The PDK used here is ASAP7 with modified .lib files: the timing, capacitance and power values were changed, while the .lef, .gds and wire RC files are unchanged. All results below are for the modified .lib, and differ from what the original PDK gives.

--- config.mk ---
export PLATFORM = asap7
export DESIGN_NAME = alu_muldiv_seq_flat
export DESIGN_NICKNAME = d
export VERILOG_FILES = /design/src/rtl/alu_muldiv_seq_if.sv /design/src/rtl/alu_muldiv_seq.sv /design/src/flat_wrapper.sv
export SDC_FILE = /design/constraint.sdc
export NUM_CORES = 1
export LEC_CHECK = 0
export BUFFER_PORTS_ARGS = -buffer_cell BUFx2_ASAP7_75t_R
export CAP_MARGIN = 20
export CORE_MARGIN = 1
export CORE_UTILIZATION = 59
export CORNER = WC
export CTS_CLUSTER_SIZE = 12
export DETAILED_ROUTE_END_ITERATION = 16
export PLACE_DENSITY = 0.87
export SLEW_MARGIN = 20
export SYNTH_ARGS = -nofsm -noshare
export SYNTH_HDL_FRONTEND = slang
export SYNTH_SLANG_ARGS = --single-unit
export WC_NLDM_LIB_FILES = /design/modified/asap7sc7p5t_AO_RVT_SS_nldm_211120.lib /design/modified/asap7sc7p5t_INVBUF_RVT_SS_nldm_220122.lib /design/modified/asap7sc7p5t_OA_RVT_SS_nldm_211120.lib /design/modified/asap7sc7p5t_SIMPLE_RVT_SS_nldm_211120.lib /design/modified/asap7sc7p5t_SEQ_RVT_SS_nldm_220123.lib
--- constraint.sdc ---
# times in ps, capacitances in fF
create_clock -name clk -period 1455 [get_ports clk]
set_clock_uncertainty 10 [all_clocks]
set_input_delay 291 -clock clk [delete_from_list [all_inputs] [get_ports clk]]
set_output_delay 291 -clock clk [all_outputs]
set_load 1 [all_outputs]
--- src/rtl/alu_muldiv_seq_if.sv ---
// Command, result and external-ALU signal bundle for the iterative mul/div unit.
// slave = the mul/div unit itself; master = control unit plus the combinational ALU.
interface alu_muldiv_seq_if #(
  parameter int WIDTH = 32
);
  logic             start;
  logic             op;
  logic [WIDTH-1:0] in_a;
  logic [WIDTH-1:0] in_b;
  logic             busy;
  logic             done;
  logic             div_by_zero;
  logic [WIDTH-1:0] hi;
  logic [WIDTH-1:0] lo;
  logic [WIDTH-1:0] alu_a;
  logic [WIDTH-1:0] alu_b;
  logic [2:0]       alu_sel;
  logic [WIDTH-1:0] alu_out;
  logic             alu_zero;

  modport slave (
    input  start, op, in_a, in_b, alu_out, alu_zero,
    output busy, done, div_by_zero, hi, lo, alu_a, alu_b, alu_sel
  );

  modport master (
    output start, op, in_a, in_b, alu_out, alu_zero,
    input  busy, done, div_by_zero, hi, lo, alu_a, alu_b, alu_sel
  );
endinterface

--- src/rtl/alu_muldiv_seq.sv ---
// Iterative 32-bit unsigned multiply/divide producing hi/lo, one external ALU
// add/sub per cycle; carry and borrow are rebuilt locally from operand/result MSBs.
module alu_muldiv_seq #(
  parameter int WIDTH = 32,
  parameter int ITER  = 32
) (
  input  logic              clk,
  input  logic              rst,
  alu_muldiv_seq_if.slave   bus
);

  localparam int              CW      = $clog2(ITER);
  localparam logic [CW-1:0]   LAST    = CW'(ITER - 1);
  localparam logic [2:0]      SEL_ADD = 3'b100;
  localparam logic [2:0]      SEL_SUB = 3'b101;

  typedef enum logic [1:0] {IDLE, RUN, DONE} state_t;

  state_t           state;
  logic [CW-1:0]    count;
  logic             is_div;
  logic [WIDTH-1:0] operand;   // multiplicand or divisor, fixed for the whole operation
  logic [WIDTH-1:0] hi_r;
  logic [WIDTH-1:0] lo_r;
  logic             busy_r;
  logic             done_r;
  logic             dbz_r;

  logic [WIDTH-1:0] rs;
  logic [WIDTH-1:0] a_c;
  logic [WIDTH-1:0] b_c;
  logic [2:0]       sel_c;
  logic             a31;
  logic             b31;
  logic             o31;
  logic             carry;
  logic             ge;

  assign rs = {hi_r[WIDTH-2:0], lo_r[WIDTH-1]};

  always_comb begin
    a_c   = '0;
    b_c   = '0;
    sel_c = SEL_ADD;
    if (state == RUN) begin
      if (is_div) begin
        a_c   = rs;
        b_c   = operand;
        sel_c = SEL_SUB;
      end else begin
        a_c   = hi_r;
        b_c   = lo_r[0] ? operand : '0;
        sel_c = SEL_ADD;
      end
    end
  end

  // The ALU exposes no flags: carry-out of a+b and no-borrow of a-b come from MSBs.
  assign a31   = a_c[WIDTH-1];
  assign b31   = b_c[WIDTH-1];
  assign o31   = bus.alu_out[WIDTH-1];
  assign carry = (a31 & b31) | ((a31 | b31) & ~o31);
  assign ge    = hi_r[WIDTH-1] | (a31 & ~b31) | (~(a31 ^ b31) & ~o31);

  always_ff @(posedge clk or posedge rst) begin
    if (rst) begin
      state   <= IDLE;
      count   <= '0;
      is_div  <= 1'b0;
      operand <= '0;
      hi_r    <= '0;
      lo_r    <= '0;
      busy_r  <= 1'b0;
      done_r  <= 1'b0;
      dbz_r   <= 1'b0;
    end else begin
      case (state)
        IDLE: begin
          done_r <= 1'b0;
          if (bus.start) begin
            state   <= RUN;
            busy_r  <= 1'b1;
            is_div  <= bus.op;
            operand <= bus.op ? bus.in_b : bus.in_a;
            hi_r    <= '0;
            lo_r    <= bus.op ? bus.in_a : bus.in_b;
            count   <= '0;
            dbz_r   <= bus.op & (bus.in_b == '0);
          end
        end
        RUN: begin
          if (is_div) begin
            if (ge) begin
              hi_r <= bus.alu_out;
              lo_r <= {lo_r[WIDTH-2:0], 1'b1};
            end else begin
              hi_r <= rs;
              lo_r <= {lo_r[WIDTH-2:0], 1'b0};
            end
          end else begin
            hi_r <= {carry, bus.alu_out[WIDTH-1:1]};
            lo_r <= {bus.alu_out[0], lo_r[WIDTH-1:1]};
          end
          count <= count + CW'(1);
          if (count == LAST) begin
            state  <= DONE;
            busy_r <= 1'b0;
            done_r <= 1'b1;
          end
        end
        DONE: begin
          done_r <= 1'b0;
          state  <= IDLE;
        end
        default: begin
          state  <= IDLE;
          busy_r <= 1'b0;
          done_r <= 1'b0;
        end
      endcase
    end
  end

  assign bus.alu_a       = a_c;
  assign bus.alu_b       = b_c;
  assign bus.alu_sel     = sel_c;
  assign bus.hi          = hi_r;
  assign bus.lo          = lo_r;
  assign bus.busy        = busy_r;
  assign bus.done        = done_r;
  assign bus.div_by_zero = dbz_r;

endmodule

--- src/flat_wrapper.sv ---
// flat-port wrapper written by rule: the top's interface ports become plain ports
module alu_muldiv_seq_flat 
#(
  parameter int WIDTH = 32,
  parameter int ITER  = 32
)
  (clk, rst, bus_start, bus_op, bus_in_a, bus_in_b, bus_alu_out, bus_alu_zero, bus_busy, bus_done, bus_div_by_zero, bus_hi, bus_lo, bus_alu_a, bus_alu_b, bus_alu_sel);
  alu_muldiv_seq_if #(.WIDTH(WIDTH)) bus_i ();
  input  logic clk;
  input  logic rst;
  input wire logic [$bits(bus_i.start)-1:0] bus_start;
  input wire logic [$bits(bus_i.op)-1:0] bus_op;
  input wire logic [$bits(bus_i.in_a)-1:0] bus_in_a;
  input wire logic [$bits(bus_i.in_b)-1:0] bus_in_b;
  input wire logic [$bits(bus_i.alu_out)-1:0] bus_alu_out;
  input wire logic [$bits(bus_i.alu_zero)-1:0] bus_alu_zero;
  output wire logic [$bits(bus_i.busy)-1:0] bus_busy;
  output wire logic [$bits(bus_i.done)-1:0] bus_done;
  output wire logic [$bits(bus_i.div_by_zero)-1:0] bus_div_by_zero;
  output wire logic [$bits(bus_i.hi)-1:0] bus_hi;
  output wire logic [$bits(bus_i.lo)-1:0] bus_lo;
  output wire logic [$bits(bus_i.alu_a)-1:0] bus_alu_a;
  output wire logic [$bits(bus_i.alu_b)-1:0] bus_alu_b;
  output wire logic [$bits(bus_i.alu_sel)-1:0] bus_alu_sel;
  assign bus_i.start = bus_start;
  assign bus_i.op = bus_op;
  assign bus_i.in_a = bus_in_a;
  assign bus_i.in_b = bus_in_b;
  assign bus_i.alu_out = bus_alu_out;
  assign bus_i.alu_zero = bus_alu_zero;
  assign bus_busy = bus_i.busy;
  assign bus_done = bus_i.done;
  assign bus_div_by_zero = bus_i.div_by_zero;
  assign bus_hi = bus_i.hi;
  assign bus_lo = bus_i.lo;
  assign bus_alu_a = bus_i.alu_a;
  assign bus_alu_b = bus_i.alu_b;
  assign bus_alu_sel = bus_i.alu_sel;
  alu_muldiv_seq #(.WIDTH(WIDTH), .ITER(ITER)) u_core (.clk(clk), .rst(rst), .bus(bus_i));
endmodule
--- asap7_excerpts/config.mk ---
# From asap7/config.mk (excerpt)
# The design's config.mk overrides what is set with ?=.
export DONT_USE_CELLS          = *x1p*_ASAP7* *xp*_ASAP7*
export DONT_USE_CELLS          += SDF* ICG*
export IO_PLACER_H             ?= M4
export IO_PLACER_V             ?= M5
export MIN_ROUTING_LAYER       ?= M2
export MIN_CLK_ROUTING_LAYER   ?= M4
export MAX_ROUTING_LAYER       ?= M7
--- asap7_excerpts/tech.lef ---
# From asap7/lef/asap7_tech_1x_201209.lef (excerpt)
LAYER M2
  TYPE ROUTING ;
  DIRECTION HORIZONTAL ;
  WIDTH 0.018 ;
  PITCH 0.045 0.036 ;
END M2
LAYER M3
  TYPE ROUTING ;
  DIRECTION VERTICAL ;
  PITCH 0.036 ;
  WIDTH 0.018 ;
END M3
LAYER M4
  TYPE ROUTING ;
  DIRECTION HORIZONTAL ;
  PITCH 0.048 ;
  WIDTH 0.024 ;
END M4
LAYER M5
  TYPE ROUTING ;
  DIRECTION VERTICAL ;
  PITCH 0.048 ;
  WIDTH 0.024 ;
END M5
LAYER M6
  TYPE ROUTING ;
  DIRECTION HORIZONTAL ;
  PITCH 0.064 ;
  WIDTH 0.032 ;
END M6
LAYER M7
  TYPE ROUTING ;
  DIRECTION VERTICAL ;
  PITCH 0.064 ;
  WIDTH 0.032 ;
  TYPE ROUTING ;
  DIRECTION VERTICAL ;
END M7
# From asap7/lef/asap7sc7p5t_28_R_1x_220121a.lef (excerpt)
SITE asap7sc7p5t
  CLASS CORE ;
  SIZE 0.054 BY 0.270 ;
END asap7sc7p5t
--- asap7_excerpts/setRC.tcl ---
# From asap7/setRC.tcl (excerpt)
# kohm/um and fF/um, for estimates until the routed wires are extracted.
set_layer_rc -layer M2 -resistance 4.62311E-02 -capacitance 1.84542E-01
set_layer_rc -layer M3 -resistance 3.63251E-02 -capacitance 1.53955E-01
set_layer_rc -layer M4 -resistance 2.03083E-02 -capacitance 1.89434E-01
set_layer_rc -layer M5 -resistance 1.93005E-02 -capacitance 1.71593E-01
set_layer_rc -layer M6 -resistance 1.18619E-02 -capacitance 1.76146E-01
set_layer_rc -layer M7 -resistance 1.25311E-02 -capacitance 1.47030E-01
set_wire_rc -signal -resistance 3.23151E-02 -capacitance 1.73323E-01
set_wire_rc -clock -resistance 5.13971E-02 -capacitance 1.44549E-01
--- asap7_excerpts/modified/cells.lib ---
/* modified .lib: these are not the original PDK's values */
/* An excerpt, not the whole library; the values are the modified ones that the flow read. It holds,
   for a selection of cell families, the type with the most instances after synthesis of the first
   run. It also covers part of the worst setup path after layout of the first run. Some of that
   path's arcs have their delay table, with only the index points near the path's slews and loads.
   The other tables are samples, cut to their first index points. All files have the units and
   conditions of the first. Everything else is left out. */
/* /design/modified/asap7sc7p5t_AO_RVT_SS_nldm_211120.lib (modified) */
library (asap7sc7p5t_AO_RVT_SS_nldm_211120) {
  delay_model : table_lookup;
  capacitive_load_unit (1,ff);
  leakage_power_unit : "1pW";
  time_unit : "1ps";
  voltage_unit : "1V";
  nom_voltage : 0.63;
  lu_table_template (delay_template_7x7_x1) {
    variable_1 : input_net_transition;
    variable_2 : total_output_net_capacitance;
  }
  cell (AO21x1_ASAP7_75t_R) {
    area : 0.08748;
    leakage_power () {
      value : 2106.15;
    }
    pin (Y) {
      direction : output;
      function : "(A1 * A2) + (B)";
      timing () {
        related_pin : "A1";
        timing_sense : positive_unate;
        timing_type : combinational;
        cell_rise (delay_template_7x7_x1) {
          index_1 ("5, 10");
          index_2 ("0.72, 1.44, 2.88");
          values ( \
            "18.8884, 22.9077, 30.3129", \
            "19.855, 23.8767, 31.2808" \
          );
        }
      }
    }
    pin (A1) {
      direction : input;
      capacitance : 0.478491;
    }
    pin (A2) {
      direction : input;
      capacitance : 0.491274;
    }
    pin (B) {
      direction : input;
      capacitance : 0.492101;
    }
  }
}
/* /design/modified/asap7sc7p5t_INVBUF_RVT_SS_nldm_220122.lib (modified) */
library (asap7sc7p5t_INVBUF_RVT_SS_nldm_211120) {
  lu_table_template (delay_template_7x7_x1) {
    variable_1 : input_net_transition;
    variable_2 : total_output_net_capacitance;
  }
  power_lut_template (power_template_7x7_x1) {
    variable_1 : input_transition_time;
    variable_2 : total_output_net_capacitance;
  }
  cell (BUFx2_ASAP7_75t_R) {
    area : 0.0729;
    leakage_power () {
      value : 2508.25;
    }
    pin (Y) {
      direction : output;
      function : "A";
      timing () {
        related_pin : "A";
        timing_sense : positive_unate;
        timing_type : combinational;
        cell_rise (delay_template_7x7_x1) {
          index_1 ("10, 20, 40");
          index_2 ("1.44, 2.88");
          values ( \
            "19.7281, 23.7192", \
            "22.4228, 26.3778", \
            "27.5265, 31.4969" \
          );
        }
      }
      internal_power () {
        related_pin : "A";
        rise_power (power_template_7x7_x1) {
          index_1 ("5, 10");
          index_2 ("1.44, 2.88");
          values ( \
            "0.110917, 0.115969", \
            "0.109383, 0.114266" \
          );
        }
      }
    }
    pin (A) {
      direction : input;
      capacitance : 0.349485;
    }
  }
  cell (BUFx6f_ASAP7_75t_R) {
    area : 0.1458;
    pin (Y) {
      direction : output;
      function : "A";
      timing () {
        related_pin : "A";
        timing_sense : positive_unate;
        timing_type : combinational;
        cell_fall (delay_template_7x7_x1) {
          index_1 ("10, 20, 40");
          index_2 ("23.04, 46.08");
          values ( \
            "33.1737, 47.4428", \
            "35.875, 50.1611", \
            "41.0038, 55.2865" \
          );
        }
      }
    }
    pin (A) {
      direction : input;
      capacitance : 0.772276;
    }
  }
  cell (INVx1_ASAP7_75t_R) {
    area : 0.04374;
    leakage_power () {
      value : 502.082;
    }
    pin (Y) {
      direction : output;
      function : "!A";
      timing () {
        related_pin : "A";
        timing_sense : negative_unate;
        timing_type : combinational;
        cell_rise (delay_template_7x7_x1) {
          index_1 ("5, 10");
          index_2 ("0.72, 1.44, 2.88");
          values ( \
            "7.55138, 11.1137, 18.1478", \
            "8.89618, 12.4831, 19.5252" \
          );
        }
      }
    }
    pin (A) {
      direction : input;
      capacitance : 0.549828;
    }
  }
}
/* /design/modified/asap7sc7p5t_OA_RVT_SS_nldm_211120.lib (modified) */
library (asap7sc7p5t_OA_RVT_SS_nldm_211120) {
  lu_table_template (delay_template_7x7_x1) {
    variable_1 : input_net_transition;
    variable_2 : total_output_net_capacitance;
  }
  cell (OA211x2_ASAP7_75t_R) {
    area : 0.11664;
    leakage_power () {
      value : 1683.54;
    }
    pin (Y) {
      direction : output;
      function : "(A1 * B * C) + (A2 * B * C)";
      timing () {
        related_pin : "A1";
        timing_sense : positive_unate;
        timing_type : combinational;
        cell_rise (delay_template_7x7_x1) {
          index_1 ("5, 10");
          index_2 ("1.44, 2.88, 5.76");
          values ( \
            "34.0505, 39.9226, 49.7519", \
            "35.2993, 41.1569, 50.9981" \
          );
        }
      }
    }
    pin (A1) {
      direction : input;
      capacitance : 0.334863;
    }
    pin (A2) {
      direction : input;
      capacitance : 0.356238;
    }
    pin (B) {
      direction : input;
      capacitance : 0.270057;
    }
    pin (C) {
      direction : input;
      capacitance : 0.277615;
    }
  }
}
/* /design/modified/asap7sc7p5t_SIMPLE_RVT_SS_nldm_211120.lib (modified) */
library (asap7sc7p5t_SIMPLE_RVT_SS_nldm_211120) {
  lu_table_template (delay_template_7x7_x1) {
    variable_1 : input_net_transition;
    variable_2 : total_output_net_capacitance;
  }
  power_lut_template (power_template_7x7_x1) {
    variable_1 : input_transition_time;
    variable_2 : total_output_net_capacitance;
  }
  cell (AND2x2_ASAP7_75t_R) {
    area : 0.08748;
    leakage_power () {
      value : 1626.09;
    }
    pin (Y) {
      direction : output;
      function : "(A * B)";
      timing () {
        related_pin : "A";
        timing_sense : positive_unate;
        timing_type : combinational;
        cell_fall (delay_template_7x7_x1) {
          index_1 ("80, 160");
          index_2 ("1.44, 2.88, 5.76");
          values ( \
            "64.2394, 70.1024, 79.8022", \
            "83.4858, 89.9217, 100.151" \
          );
        }
      }
    }
    pin (A) {
      direction : input;
      capacitance : 0.443021;
    }
    pin (B) {
      direction : input;
      capacitance : 0.485484;
    }
  }
  cell (MAJx2_ASAP7_75t_R) {
    area : 0.13122;
    leakage_power () {
      value : 3067.34;
    }
    pin (Y) {
      direction : output;
      function : "(A * B) + (A * C) + (B * C)";
      timing () {
        related_pin : "A";
        timing_sense : positive_unate;
        timing_type : combinational;
        cell_rise (delay_template_7x7_x1) {
          index_1 ("5, 10, 20");
          index_2 ("1.44, 2.88, 5.76");
          values ( \
            "33.6126, 39.8555, 50.6663", \
            "35.2295, 41.455, 52.279", \
            "38.6184, 44.8303, 55.6337" \
          );
        }
      }
    }
    pin (A) {
      direction : input;
      capacitance : 0.494733;
    }
    pin (B) {
      direction : input;
      capacitance : 0.931145;
    }
    pin (C) {
      direction : input;
      capacitance : 0.785533;
    }
  }
  cell (NAND2x1_ASAP7_75t_R) {
    area : 0.08748;
    leakage_power () {
      value : 1346.27;
    }
    pin (Y) {
      direction : output;
      function : "(!A) + (!B)";
      timing () {
        related_pin : "A";
        timing_sense : negative_unate;
        timing_type : combinational;
        cell_rise (delay_template_7x7_x1) {
          index_1 ("5, 10, 20");
          index_2 ("0.72, 1.44, 2.88");
          values ( \
            "14.6433, 19.2865, 28.3773", \
            "16.2518, 20.9348, 30.0633", \
            "19.7125, 24.3672, 33.4959" \
          );
        }
      }
      internal_power () {
        related_pin : "B";
        rise_power (power_template_7x7_x1) {
          index_1 ("5, 10, 20");
          index_2 ("0.72, 1.44");
          values ( \
            "0.114577, 0.118161", \
            "0.109871, 0.114359", \
            "0.106217, 0.108638" \
          );
        }
      }
    }
    pin (A) {
      direction : input;
      capacitance : 0.952646;
    }
    pin (B) {
      direction : input;
      capacitance : 0.952177;
    }
  }
  cell (NOR2x1_ASAP7_75t_R) {
    area : 0.08748;
    leakage_power () {
      value : 987.347;
    }
    pin (Y) {
      direction : output;
      function : "(!A * !B)";
      timing () {
        related_pin : "B";
        timing_sense : negative_unate;
        timing_type : combinational;
        cell_rise (delay_template_7x7_x1) {
          index_1 ("40, 80");
          index_2 ("0.72, 1.44");
          values ( \
            "25.4116, 33.3088", \
            "31.5162, 41.9028" \
          );
        }
      }
    }
    pin (A) {
      direction : input;
      capacitance : 0.902597;
    }
    pin (B) {
      direction : input;
      capacitance : 0.917428;
    }
  }
  cell (OR3x1_ASAP7_75t_R) {
    area : 0.08748;
    leakage_power () {
      value : 793.148;
    }
    pin (Y) {
      direction : output;
      function : "(A) + (B) + (C)";
      timing () {
        related_pin : "C";
        timing_sense : positive_unate;
        timing_type : combinational;
        cell_fall (delay_template_7x7_x1) {
          index_1 ("10, 20");
          index_2 ("1.44, 2.88");
          values ( \
            "60.2734, 71.2221", \
            "62.6911, 73.6154" \
          );
        }
      }
    }
    pin (A) {
      direction : input;
      capacitance : 0.494261;
    }
    pin (B) {
      direction : input;
      capacitance : 0.459813;
    }
    pin (C) {
      direction : input;
      capacitance : 0.460282;
    }
  }
  cell (TIEHIx1_ASAP7_75t_R) {
    area : 0.04374;
    leakage_power () {
      value : 1.55736;
    }
    pin (H) {
      direction : output;
      function : "1";
    }
  }
}
/* /design/modified/asap7sc7p5t_SEQ_RVT_SS_nldm_220123.lib (modified) */
library (asap7sc7p5t_SEQ_RVT_SS_nldm_220123) {
  lu_table_template (delay_template_7x7) {
    variable_1 : input_net_transition;
    variable_2 : total_output_net_capacitance;
  }
  power_lut_template (passive_power_template_7x1) {
    variable_1 : input_transition_time;
  }
  cell (DFFASRHQNx1_ASAP7_75t_R) {
    area : 0.37908;
    leakage_power () {
      value : 3724.08;
    }
    pin (QN) {
      direction : output;
      function : "IQN";
      timing () {
        related_pin : "CLK";
        timing_sense : non_unate;
        timing_type : rising_edge;
        cell_fall (delay_template_7x7) {
          index_1 ("10, 20, 40");
          index_2 ("5.76, 11.52, 23.04");
          values ( \
            "149.017, 187.606, 256.154", \
            "153.374, 191.939, 260.564", \
            "161.516, 200.122, 268.725" \
          );
        }
      }
    }
    pin (CLK) {
      direction : input;
      capacitance : 0.420963;
      internal_power () {
        when : "(!D * !RESETN * !SETN * !QN)";
        rise_power (passive_power_template_7x1) {
          index_1 ("5, 10, 20");
          values ( \
            "0.229249, 0.227552, 0.224862" \
          );
        }
      }
    }
    pin (D) {
      direction : input;
      capacitance : 0.511977;
    }
    pin (RESETN) {
      direction : input;
      capacitance : 0.682904;
    }
    pin (SETN) {
      direction : input;
      capacitance : 0.995618;
    }
    ff (IQN,IQNN) {
      clear : "!SETN";
      clocked_on : "CLK";
      next_state : "!D";
      preset : "!RESETN";
    }
  }
}
# results with the modified .lib
The excerpt's cells in the synthesized netlist of the first run
Cells by type
  BUFx2: number 153, area of all instances 11.154 µm²
  NAND2x1: number 129, area of all instances 11.285 µm²
  DFFASRHQNx1: number 107, area of all instances 40.562 µm²
  INVx1: number 107, area of all instances 4.680 µm²
  OA211x2: number 93, area of all instances 10.848 µm²
  AO21x1: number 70, area of all instances 6.124 µm²
  NOR2x1: number 67, area of all instances 5.861 µm²
  AND2x2: number 37, area of all instances 3.237 µm²
  OR3x1: number 5, area of all instances 0.437 µm²
  MAJx2: number 1, area of all instances 0.131 µm²
  TIEHIx1: number 1, area of all instances 0.044 µm²
  other types (15): number 163, area of all instances 20.572 µm²
  total: number 933, area of all instances 114.934 µm²

Slew, load and delay along the final worst setup path of the first run
With extracted wires. A load is pins plus wire; the timer also models wire resistance, so a delay can differ from the table's value at that load.
Start of the path
  kind: flip-flop to output port
  clock arrival at the launching flip-flop: 69.0 ps
Arc by arc
  DFFASRHQNx1: arc CLK to QN, edges rise to fall, wire delay to the input 0.0 ps, input slew 36.9 ps, load capacitance 6.21 fF, cell delay 162.9 ps, output arrival 232.0 ps
  AND2x2: arc A to Y, edges fall to fall, wire delay to the input 0.4 ps, input slew 110.0 ps, load capacitance 0.70 fF, cell delay 68.3 ps, output arrival 300.7 ps
  OR3x1: arc C to Y, edges fall to fall, wire delay to the input 0.1 ps, input slew 18.7 ps, load capacitance 1.49 fF, cell delay 62.7 ps, output arrival 363.4 ps
  BUFx6f: arc A to Y, edges fall to fall, wire delay to the input 0.2 ps, input slew 34.0 ps, load capacitance 35.84 fF, cell delay 39.9 ps, output arrival 403.5 ps
  NOR2x1: arc B to Y, edges fall to rise, wire delay to the input 14.1 ps, input slew 71.1 ps, load capacitance 0.69 fF, cell delay 29.8 ps, output arrival 447.3 ps
  BUFx2: arc A to Y, edges rise to rise, wire delay to the input 0.1 ps, input slew 38.7 ps, load capacitance 1.14 fF, cell delay 26.3 ps, output arrival 473.7 ps
End of the path
  arrival time: 473.8 ps
  required time: 1154.0 ps
  setup slack: 680.2 ps

# results with the modified .lib
==> results of run 1 <==
[area by class of cell]
class	instances	area share (%)
Clock buffer	10	0.8504
Clock inverter	6	0.3644
Inverter	107	3.589
Multi-Input combinational cell	564	44.30
Sequential cell	107	30.72
Tap cell	102	2.253
Tie cell	109	3.611
Timing Repair Buffer	245	14.31
[power by group]
| part | internal, mW | total, mW | switching [mW] | leakage [nW] |
|---|---|---|---|---|
| Combinational | 0.191 | 0.345 | 0.152 | 979 |
| Sequential | 0.132 | 0.168 | 0.0362 | 250 |
| Clock | 0.0103 | 0.0329 | 0.0226 | 30.7 |
| Total | 0.334 | 0.546 | 0.211 | 1260 |
[placed cells by master, fill, tap and decap left out, types with 32 or more instances in the layout]
cell type and n:
AO22x1 32, NOR2x1 67, DFFASRHQNx1 107, INVx1 105, AOI21x1 32, AND2x2 37, AO21x1 68, OA211x2 93
NAND2x1 129, BUFx2 230, TIEHIx1 108, OA21x2 41
[per-stage QoR]
stage / power (mW) / setup WS, ps / instance area (um^2) / std cells
after global routing: 0.5666 / 660.0 / 132.0 / 1250
final: 0.5459 / 680.2 / 132.0 / 1250
after global placement: 0.5062 / 717.1 / 130.1 / 1232
after floorplan: 0.4636 / 762.9 / 119.6 / 1040
after detailed placement: 0.5128 / 716.6 / 130.4 / 1234
after CTS: 0.5451 / 684.1 / 132.0 / 1250
[worst reg2reg max path, stage delays in order, from the launching register on]
cell         delay [ps]
DFFASRHQNx1         138
INVx1                47
AND3x1               55
BUFx6f               32
AO21x2              129
AO21x1              133
AO22x1               62
AO222x2              30
[metal layers]
metal / part of all wire [%] / wire [um] / up-vias
M6: 0 / 0 / 0
M5: 8.4 / 227 / 0
M2: 30 / 809 / 4928
M1: - / - / 3421
M4: 13 / 344 / 194
M7: 0 / 0 / -
M3: 49 / 1324 / 789
[worst max-delay path by stage]
stage,startpoint,end,cells after the start
finish,u_core.is_div$_DFFE_PP0P_,bus_alu_b[5],5
global route,u_core.is_div$_DFFE_PP0P_,bus_alu_a[24],5
CTS,u_core.is_div$_DFFE_PP0P_,bus_alu_b[19],5
detailed placement,bus_in_b[15],u_core.bus.div_by_zero$_DFFE_PP0P_,6
global placement,bus_in_b[15],u_core.bus.div_by_zero$_DFFE_PP0P_,6
floorplan,bus_in_b[15],u_core.bus.div_by_zero$_DFFE_PP0P_,5
[sequential cells by signal, summed over array words and instances (netlist names)]
signal / cells
u_core.bus.busy: 1
u_core.bus.div_by_zero: 1
u_core.bus.done: 1
u_core.bus.hi: 32
u_core.bus.lo: 32
u_core.count: 5
u_core.is_div: 1
u_core.operand: 32
u_core.state: 2
[logic make-up (layout without fill, tap and decap cells)]
group           Yosys count  after routing  share of synthesized area, %
compound gates          309            309                         31.22
fa+ha+maj                 1              1                        0.1142
buf+inv                 260            368                         13.78
flops                   107            107                         35.29
other cells               2            109                       0.07611
simple gates            254            254                         19.52
==> impl_metrics.py, run 1 <==
metrics = {
    "outcome": {
        "status": "completed",
    },
    "routing": {
        "drc": 0,
        "drt_iter0_drc": 353,
        "postRouteAntennaNets": 0,
        "dr.pass1.iters": 4,
        "wirelength_um": 2705,
        "viasPerCell": 7.466,
        "wl_per_cell_um": 2.164,
        "vias": 9332,
    },
    "sta": {
        "fin_hold_ws_ps": 81.53,
        "worstMarginPinSlew_ps": 302.5,
        "finalHoldViolations": 0,
        "period_minus_slack_ps": 774.8,
        "slew_headroom_pct": 5.456,
        "timing.final.crit_share_pct": 53.25,
        "finalSetupTns_ps": 0,
        "rsz0062_at_grt": "false",
        "max_freq_mhz": 1291,
        "drv_slew": 0,
        "setup_violations": 0,
    },
    "critical_path": {
        "cp_top_family": "flip-flops",
        "reg2reg_to": "u_core.bus.hi[23]$_DFFE_PP0P_",
        "worstPathCellList": "AND2x2, OR3x1, BUFx6f, NOR2x1, BUFx2",
        "rrSetupSlack_ps": 789,
        "cp.required_ps": 1154,
        "path_buf_inv": 2,
        "crit_type": "reg2out",
        "cp-start-kind": "register",
        "slowest_stage": "DFFASRHQNx1",
        "arrival_ps": 474,
        "end_kind": "primary output",
        "r2r_cells": 7,
        "worst-path-max-fanout": 31,
        "max_stage_delay_ps": 163,
        "r2r-start": "u_core.state[0]$_DFFE_PP0P_",
    },
    "logic_synthesis": {
        "synth_top_cells_by_count": "BUFx2 (153), NAND2x1 (129), DFFASRHQNx1 (107), INVx1 (107), OA211x2 (93)",
        "ys_ff_latch": 107,
        "netlist.area_leader.share_pct": 35.29,
        "synth_cells": 933,
        "ys_async_sr_fraction_pct": 100.0,
        "synth_cell_type_count": 26,
        "syn_area_um2": 114.9,
        "yosysWarnings": 1,
        "synthTopCellsByArea": "DFFASRHQNx1 (35%), NAND2x1 (9.8%), BUFx2 (9.7%)",
        "syn_avg_cell_area_um2": 0.1232,
        "synth.most_common_cell": "BUFx2",
        "synth_ff_type": "DFFASRHQNx1",
        "synth_top_area_cell": "DFFASRHQNx1",
        "ys_seq_area_share_pct": 35.29,
    },
    "layout": {
        "diodes": 0,
        "final_core_util_pct": 69.09,
        "syn_to_final_growth_pct": 14.87,
        "layout-drive-gt1-share_pct": 41.20,
        "n_fill_cell": 1101,
        "multiInputGateArea_um2": 58.48,
        "regArea_um2": 40.56,
        "nets": 1244,
    },
    "global_route": {
        "grt_use_m2_pct": 27.68,
        "grt_use_m3_pct": 25.89,
        "grt-busiest-layer": "M2",
        "overflow": 0,
        "gr-usage-all-layers_pct": 12.73,
        "grt_max_degree": 127,
        "grt_pass1_vias": 8525,
        "grt_pass1_wl_um": 4149,
        "gr-usage-m4_pct": 2.698,
    },
    "clocking": {
        "cts_tree": "done",
        "clk_pin_slew_ps": 37,
        "cts_buffers": 9,
        "clock_sinks": 107,
        "hold_buffers": 0,
        "htree_levels": 3,
        "cts_root_buffer": "BUFx4",
        "cts_resized": 0,
        "postCtsSetupRepairBufs": 0,
        "cts_buffer_depth": 2,
        "clock_latency_ps": 70,
    },
    "run": {
        "drv_cap": 0,
    },
    "worst_hold_path": {
        "min_path_type": "reg2reg",
        "hp-start": "u_core.operand[27]$_DFFE_PP0P_",
        "hold_path_depth": 1,
        "min_to": "u_core.operand[27]$_DFFE_PP0P_",
    },
    "power": {
        "vdd_drop_max_mv": 1.836,
        "cellPowerDensity_nw_per_um2": 4135,
        "power.leakage_nw": 1260,
    },
    "floorplan": {
        "die_y_um": 15.96,
        "dieWidth_um": 15.96,
        "num_rows": 51,
        "start_util_pct": 60.14,
        "io-pin-count": 235,
        "core_area_um2": 191.1,
        "dieArea_um2": 254.6,
    },
    "placement": {
        "io_buffer_count": 231,
        "hpwl_um": 1926,
        "gp_congestion": 0.5675,
    },
}
Note: power is estimated with default switching activity, not from simulation.
==> inputs of run 2 (changes only) <==
Settings changed: ABC_AREA set to 1, CORE_UTILIZATION 59 to 56, PLACE_DENSITY 0.87 to 0.82.
Clock period 1455 ps to 800 ps, I/O delays scaled along.
# results with the modified .lib
==> impl_metrics.py, run 2 <==
metrics = {
    "logic_synthesis": {
        "synth_cell_type_count": 28,
        "synth.most_common_cell": "INVx1",
        "netlist.area_leader.share_pct": 31.90,
        "synth_xor_area_share_pct": 0,
        "syn_area_um2": 127.1,
        "ys_ff_latch": 107,
        "ys_async_sr_fraction_pct": 100.0,
        "yosysWarnings": 1,
        "synthSimpleGateAreaFrac_pct": 23.74,
        "synth_top_cells_by_count": "INVx1 (190), AO21x1 (159), NAND2x1 (128)",
        "synth_top_area_cell": "DFFASRHQNx1",
        "ys_seq_area_share_pct": 31.90,
        "synthAdderAreaFrac_pct": 0,
        "synth_comb_area_leader": "compound AO/OA/AOI/OAI gates",
        "syn_avg_cell_area_um2": 0.1144,
        "synthTopCellsByArea": "DFFASRHQNx1 (32%), AO21x1 (11%), NAND2x1 (8.8%)",
        "synth_cells": 1111,
        "synth_compound_area_share_pct": 30.71,
        "synth_ff_type": "DFFASRHQNx1",
    },
    "global_route": {
        "gr-usage-all-layers_pct": 11.52,
        "grt_pass1_wl_um": 4357,
        "overflow": 0,
        "grt_pass1_vias": 9100,
        "grt_max_degree": 108,
    },
    "sta": {
        "period_minus_slack_ps": 632.9,
        "finalSetupTns_ps": 0,
        "finalHoldViolations": 0,
        "timing.final.crit_share_pct": 79.12,
        "worstMarginPinSlew_ps": 220.2,
        "slew_headroom_pct": 31.20,
        "drv_slew": 0,
        "fin_ws_ps": 167.1,
        "rsz0062_at_grt": "false",
        "setup_violations": 0,
        "max_freq_mhz": 1580,
    },
    "layout": {
        "fin_cells": 1492,
        "layout_commonest_cell": "BUFx2",
        "syn_to_final_growth_pct": 15.99,
        "finalInstanceArea_um2": 147.5,
        "layout-drive-gt1-share_pct": 28.94,
        "final_cell_mix": "BUFx2 (231), INVx1 (186), AO21x1 (158), NAND2x1 (128), NOR2x1 (115)",
        "diodes": 0,
        "nets": 1478,
    },
    "critical_path": {
        "slowest_stage": "DFFASRHQNx1",
        "worstPathCellList": "INVx3, NAND2x2, INVx3, AND3x1, BUFx2",
        "worst-path-max-fanout": 77,
        "max_stage_delay_ps": 138,
        "cp-start-kind": "register",
        "cp_top_family": "flip-flops",
        "rrSetupSlack_ps": 234,
        "cp.required_ps": 630,
        "arrival_ps": 463,
        "path_buf_inv": 3,
        "crit_type": "reg2out",
        "end_kind": "primary output",
        "crit_top_cell": "INVx3",
    },
    "routing": {
        "drc": 0,
        "postRouteAntennaNets": 0,
        "m2_length_um": 956,
        "wl_m3_um": 1256,
        "wirelength_um": 2766,
        "viasPerCell": 6.663,
        "wl_per_cell_um": 1.854,
        "dr.pass1.iters": 4,
        "top_layer": "M5",
        "vias": 9941,
        "drt_iter0_drc": 268,
        "m4WireLength_um": 422,
    },
    "clocking": {
        "clk_pin_slew_ps": 36,
        "cts_root_buffer": "BUFx4",
        "cts_buffers": 9,
        "postCtsSetupRepairBufs": 0,
        "clock_sinks": 107,
        "cts_resized": 0,
        "hold_buffers": 0,
        "htree_levels": 3,
        "cts_buffer_depth": 2,
        "cts_tree": "done",
        "clock_latency_ps": 69,
    },
    "worst_hold_path": {
        "min_path_type": "in2async",
    },
    "floorplan": {
        "io-pin-count": 235,
        "dieWidth_um": 17.07,
        "dieArea_um2": 291.3,
        "core_area_um2": 222.9,
        "start_util_pct": 57.03,
        "num_rows": 55,
        "die_y_um": 17.07,
    },
    "placement": {
        "hpwl_um": 2027,
        "placed_cell_area_um2": 145.2,
        "io_buffer_count": 231,
        "gp_congestion": 0.5524,
        "place_inst": 1474,
        "place_ws_ps": 242.3,
    },
    "power": {
        "vdd_drop_max_mv": 3.811,
        "cellPowerDensity_nw_per_um2": 6904,
        "power.leakage_nw": 1528,
    },
    "outcome": {
        "status": "completed",
    },
    "run": {
        "drv_cap": 0,
    },
}
run 2: cell types whose count changed after synthesis, sizes merged, moves of 37 or more:
cell / previous run / this run
AO21: 70 / 159
AOI21: 32 / 80
BUF: 153 / 97
INV: 107 / 195
NOR2: 67 / 115
OA21: 41 / 78
OA211: 93 / 0
run 2: final cells by class:
cell class | instances | area (um^2)
Tie cell | 109 | 4.768
Sequential cell | 107 | 40.56
Multi-Input combinational cell | 710 | 69.24
Timing Repair Buffer | 245 | 19.23
Clock buffer | 11 | 1.210
Tap cell | 110 | 3.208
Fill cell | 1257 | 75.47
Clock inverter | 5 | 0.4520
Inverter | 195 | 8.792
run 2: power breakdown:
group          internal (mW)  leakage [nW]  switching, mW
sequential             0.228           232         0.0518
clock                 0.0198          32.5         0.0413
combinational          0.339          1260          0.337
run 2: worst min-delay path, stage by stage:
cell,delay [ps]
BUFx2,19
INVx3,6
BUFx6f,15
run 2: logic make-up (layout without fill, tap and decap cells):
kind of cell           count (synthesis)  in the layout
other                                  2            109
AO/OA/AOI/OAI                        376            376
flip-flops                           107            107
buffers and inverters                292            456
AND/OR/NAND/NOR                      334            334
run 2: path summary, 6_finish.rpt:
check | from | endpoint | cells after the start
min in group clk | u_core.bus.busy$_DFFE_PP0P_ | u_core.bus.busy$_DFFE_PP0P_ | 1
max in group asynchronous | rst | u_core.operand[3]$_DFFE_PP0P_ | 5
hold / removal | rst | u_core.bus.hi[13]$_DFFE_PP0P_ | 3
setup reg to reg | u_core.state[0]$_DFFE_PP0P_ | u_core.bus.hi[14]$_DFFE_PP0P_ | 9
hold reg to reg | u_core.bus.busy$_DFFE_PP0P_ | u_core.bus.busy$_DFFE_PP0P_ | 1
setup / recovery | u_core.state[0]$_DFFE_PP0P_ | bus_alu_b[3] | 5
run 2: per-layer routing:
metal	GRT usage [%]	vias up
M2	27.58	5216
M7	0	-
M5	3.561	0
M3	21.49	688
M6	0	0
M4	4.312	127
M1	-	3910
run 2: per-stage QoR:
stage / power, mW / hold slack [ps] / utilization, %
final: 1.018 / 74.24 / 66.15
after global routing: 1.065 / 68.33 / 66.15
after CTS: 1.022 / 84.38 / 65.86
after detailed placement: 0.9617 / 84.50 / 65.11
after global placement: 0.9539 / 83.01 / 65.11
after floorplan: 0.8570 / 77.49 / -
==> inputs of run 3 (changes only) <==
Clock period 800 ps to 621 ps, I/O delays scaled along.
# results with the modified .lib
==> impl_metrics.py, run 3 (synthesized netlist as in run 2, its figures left out) <==
metrics = {
    "outcome": {
        "status": "completed",
    },
    "sta": {
        "period_minus_slack_ps": 583.2,
        "finalHoldViolations": 0,
        "timing.final.crit_share_pct": 93.92,
        "drv_slew": 0,
        "slew_headroom_pct": 26.73,
        "rsz0062_at_grt": "false",
        "finalSetupTns_ps": 0,
        "max_freq_mhz": 1715,
        "worstMarginPinSlew_ps": 234.5,
        "setup_violations": 0,
    },
    "worst_hold_path": {
        "min_path_type": "in2reg",
        "hp-start": "bus_in_a[29]",
        "hold_path_depth": 3,
        "min_to": "u_core.bus.lo[29]$_DFFE_PP0P_",
    },
    "layout": {
        "layout_commonest_cell": "BUFx2",
        "final_cell_mix": "BUFx2 (231), INVx1 (186), AO21x1 (158), NAND2x1 (128), NOR2x1 (115)",
        "n_fill_cell": 1272,
        "syn_to_final_growth_pct": 16.63,
        "diodes": 0,
        "layout-drive-gt1-share_pct": 29.20,
        "nets": 1483,
        "fin_cells": 1497,
    },
    "routing": {
        "drt_iter0_drc": 190,
        "postRouteAntennaNets": 0,
        "viasPerCell": 6.725,
        "drc": 0,
        "wirelength_um": 2851,
        "wl_per_cell_um": 1.904,
        "dr.pass1.iters": 4,
        "vias": 10070,
    },
    "clocking": {
        "cts_resized": 0,
        "cts_tree": "done",
        "cts_buffers": 9,
        "cts_root_buffer": "BUFx4",
        "clock_sinks": 107,
        "clk_pin_slew_ps": 37,
        "postCtsSetupRepairBufs": 0,
        "htree_levels": 3,
        "cts_buffer_depth": 2,
        "clock_latency_ps": 69,
        "hold_buffers": 0,
    },
    "global_route": {
        "grt-busiest-layer": "M2",
        "gr-usage-all-layers_pct": 11.79,
        "gr-usage-m4_pct": 4.462,
        "grt_pass1_vias": 9209,
        "grt_max_degree": 74,
        "grt_pass1_wl_um": 4448,
        "overflow": 0,
        "grt_use_m3_pct": 22.78,
        "grt_use_m2_pct": 27.56,
    },
    "critical_path": {
        "r2r_cells": 10,
        "cp.required_ps": 487,
        "r2r-start": "u_core.state[0]$_DFFE_PP0P_",
        "arrival_ps": 449,
        "cp-startpoint": "u_core.is_div$_DFFE_PP0P_",
        "crit_type": "reg2out",
        "end_kind": "primary output",
        "worst-path-max-fanout": 73,
        "cp-start-kind": "register",
        "reg2reg_to": "u_core.bus.hi[26]$_DFFE_PP0P_",
        "rrSetupSlack_ps": 108,
    },
    "floorplan": {
        "dieWidth_um": 17.07,
        "core_area_um2": 222.9,
        "start_util_pct": 57.03,
        "io-pin-count": 235,
        "die_y_um": 17.07,
        "dieArea_um2": 291.3,
        "num_rows": 55,
    },
    "power": {
        "power.leakage_nw": 1541,
        "vdd_drop_max_mv": 3.824,
        "cellPowerDensity_nw_per_um2": 8912,
    },
    "placement": {
        "gp_congestion": 0.5602,
        "hpwl_um": 2129,
        "io_buffer_count": 231,
        "place_inst": 1481,
    },
    "run": {
        "drv_cap": 0,
    },
}
-- run 3: metrics by stage --
stage,area [um^2],util [%],hold slack (ps),worst slack (ps),power (mW)
floorplan,131.8,-,77.49,123.0,1.104
global placement,146.2,65.57,81.78,115.1,1.235
detailed placement,146.2,65.57,82.68,115.1,1.247
CTS,148.3,66.51,53.52,55.67,1.325
global route,148.3,66.51,53.28,22.70,1.380
finish,148.3,66.51,56.91,37.79,1.321
-- run 3: metal layers --
metal / up-vias / share of wire, % / wire, um
M6: 0 / 0 / 0
M2: 5307 / 34 / 970
M1: 3920 / - / -
M3: 721 / 47 / 1353
M7: - / 0 / 0
M5: 0 / 4.0 / 114
M4: 119 / 14 / 412
-- run 3: worst max path at each step --
| stage | end | slack (ps) | cells past startpoint |
|---|---|---|---|
| after floorplan | u_core.bus.busy$_DFFE_PP0P_ | 123 | 1 |
| after CTS | bus_alu_b[29] | 56 | 6 |
| after global placement | u_core.bus.hi[26]$_DFFE_PP0P_ | 115 | 9 |
| after detailed placement | u_core.bus.hi[24]$_DFFE_PP0P_ | 115 | 9 |
| after global routing | bus_alu_a[14] | 23 | 6 |
| final | bus_alu_a[15] | 38 | 6 |
-- run 3: cell type report --
type,count,area (um^2),share of cell area [%]
multi-input cells,710,69.24,46.70
flip-flops and latches,107,40.56,27.35
repair buffers,250,19.61,13.23
inverters,195,8.792,5.929
tie cells,109,4.768,3.215
well taps,110,3.208,2.163
clock buffers,10,1.123,0.7571
clock inverters,6,0.9769,0.6588
-- run 3: critical path: stages (launching register included) --
cell and delay [ps]:
DFFASRHQNx1 115, BUFx6f 28, BUFx6f 52, NOR2x1 58, AO21x1 32, AND2x2 33
BUFx2 22
-- run 3: power breakdown --
group          switching [mW]  internal, mW
combinational           0.438         0.440
clock                  0.0558        0.0250
sequential             0.0671         0.294
total                   0.561         0.759
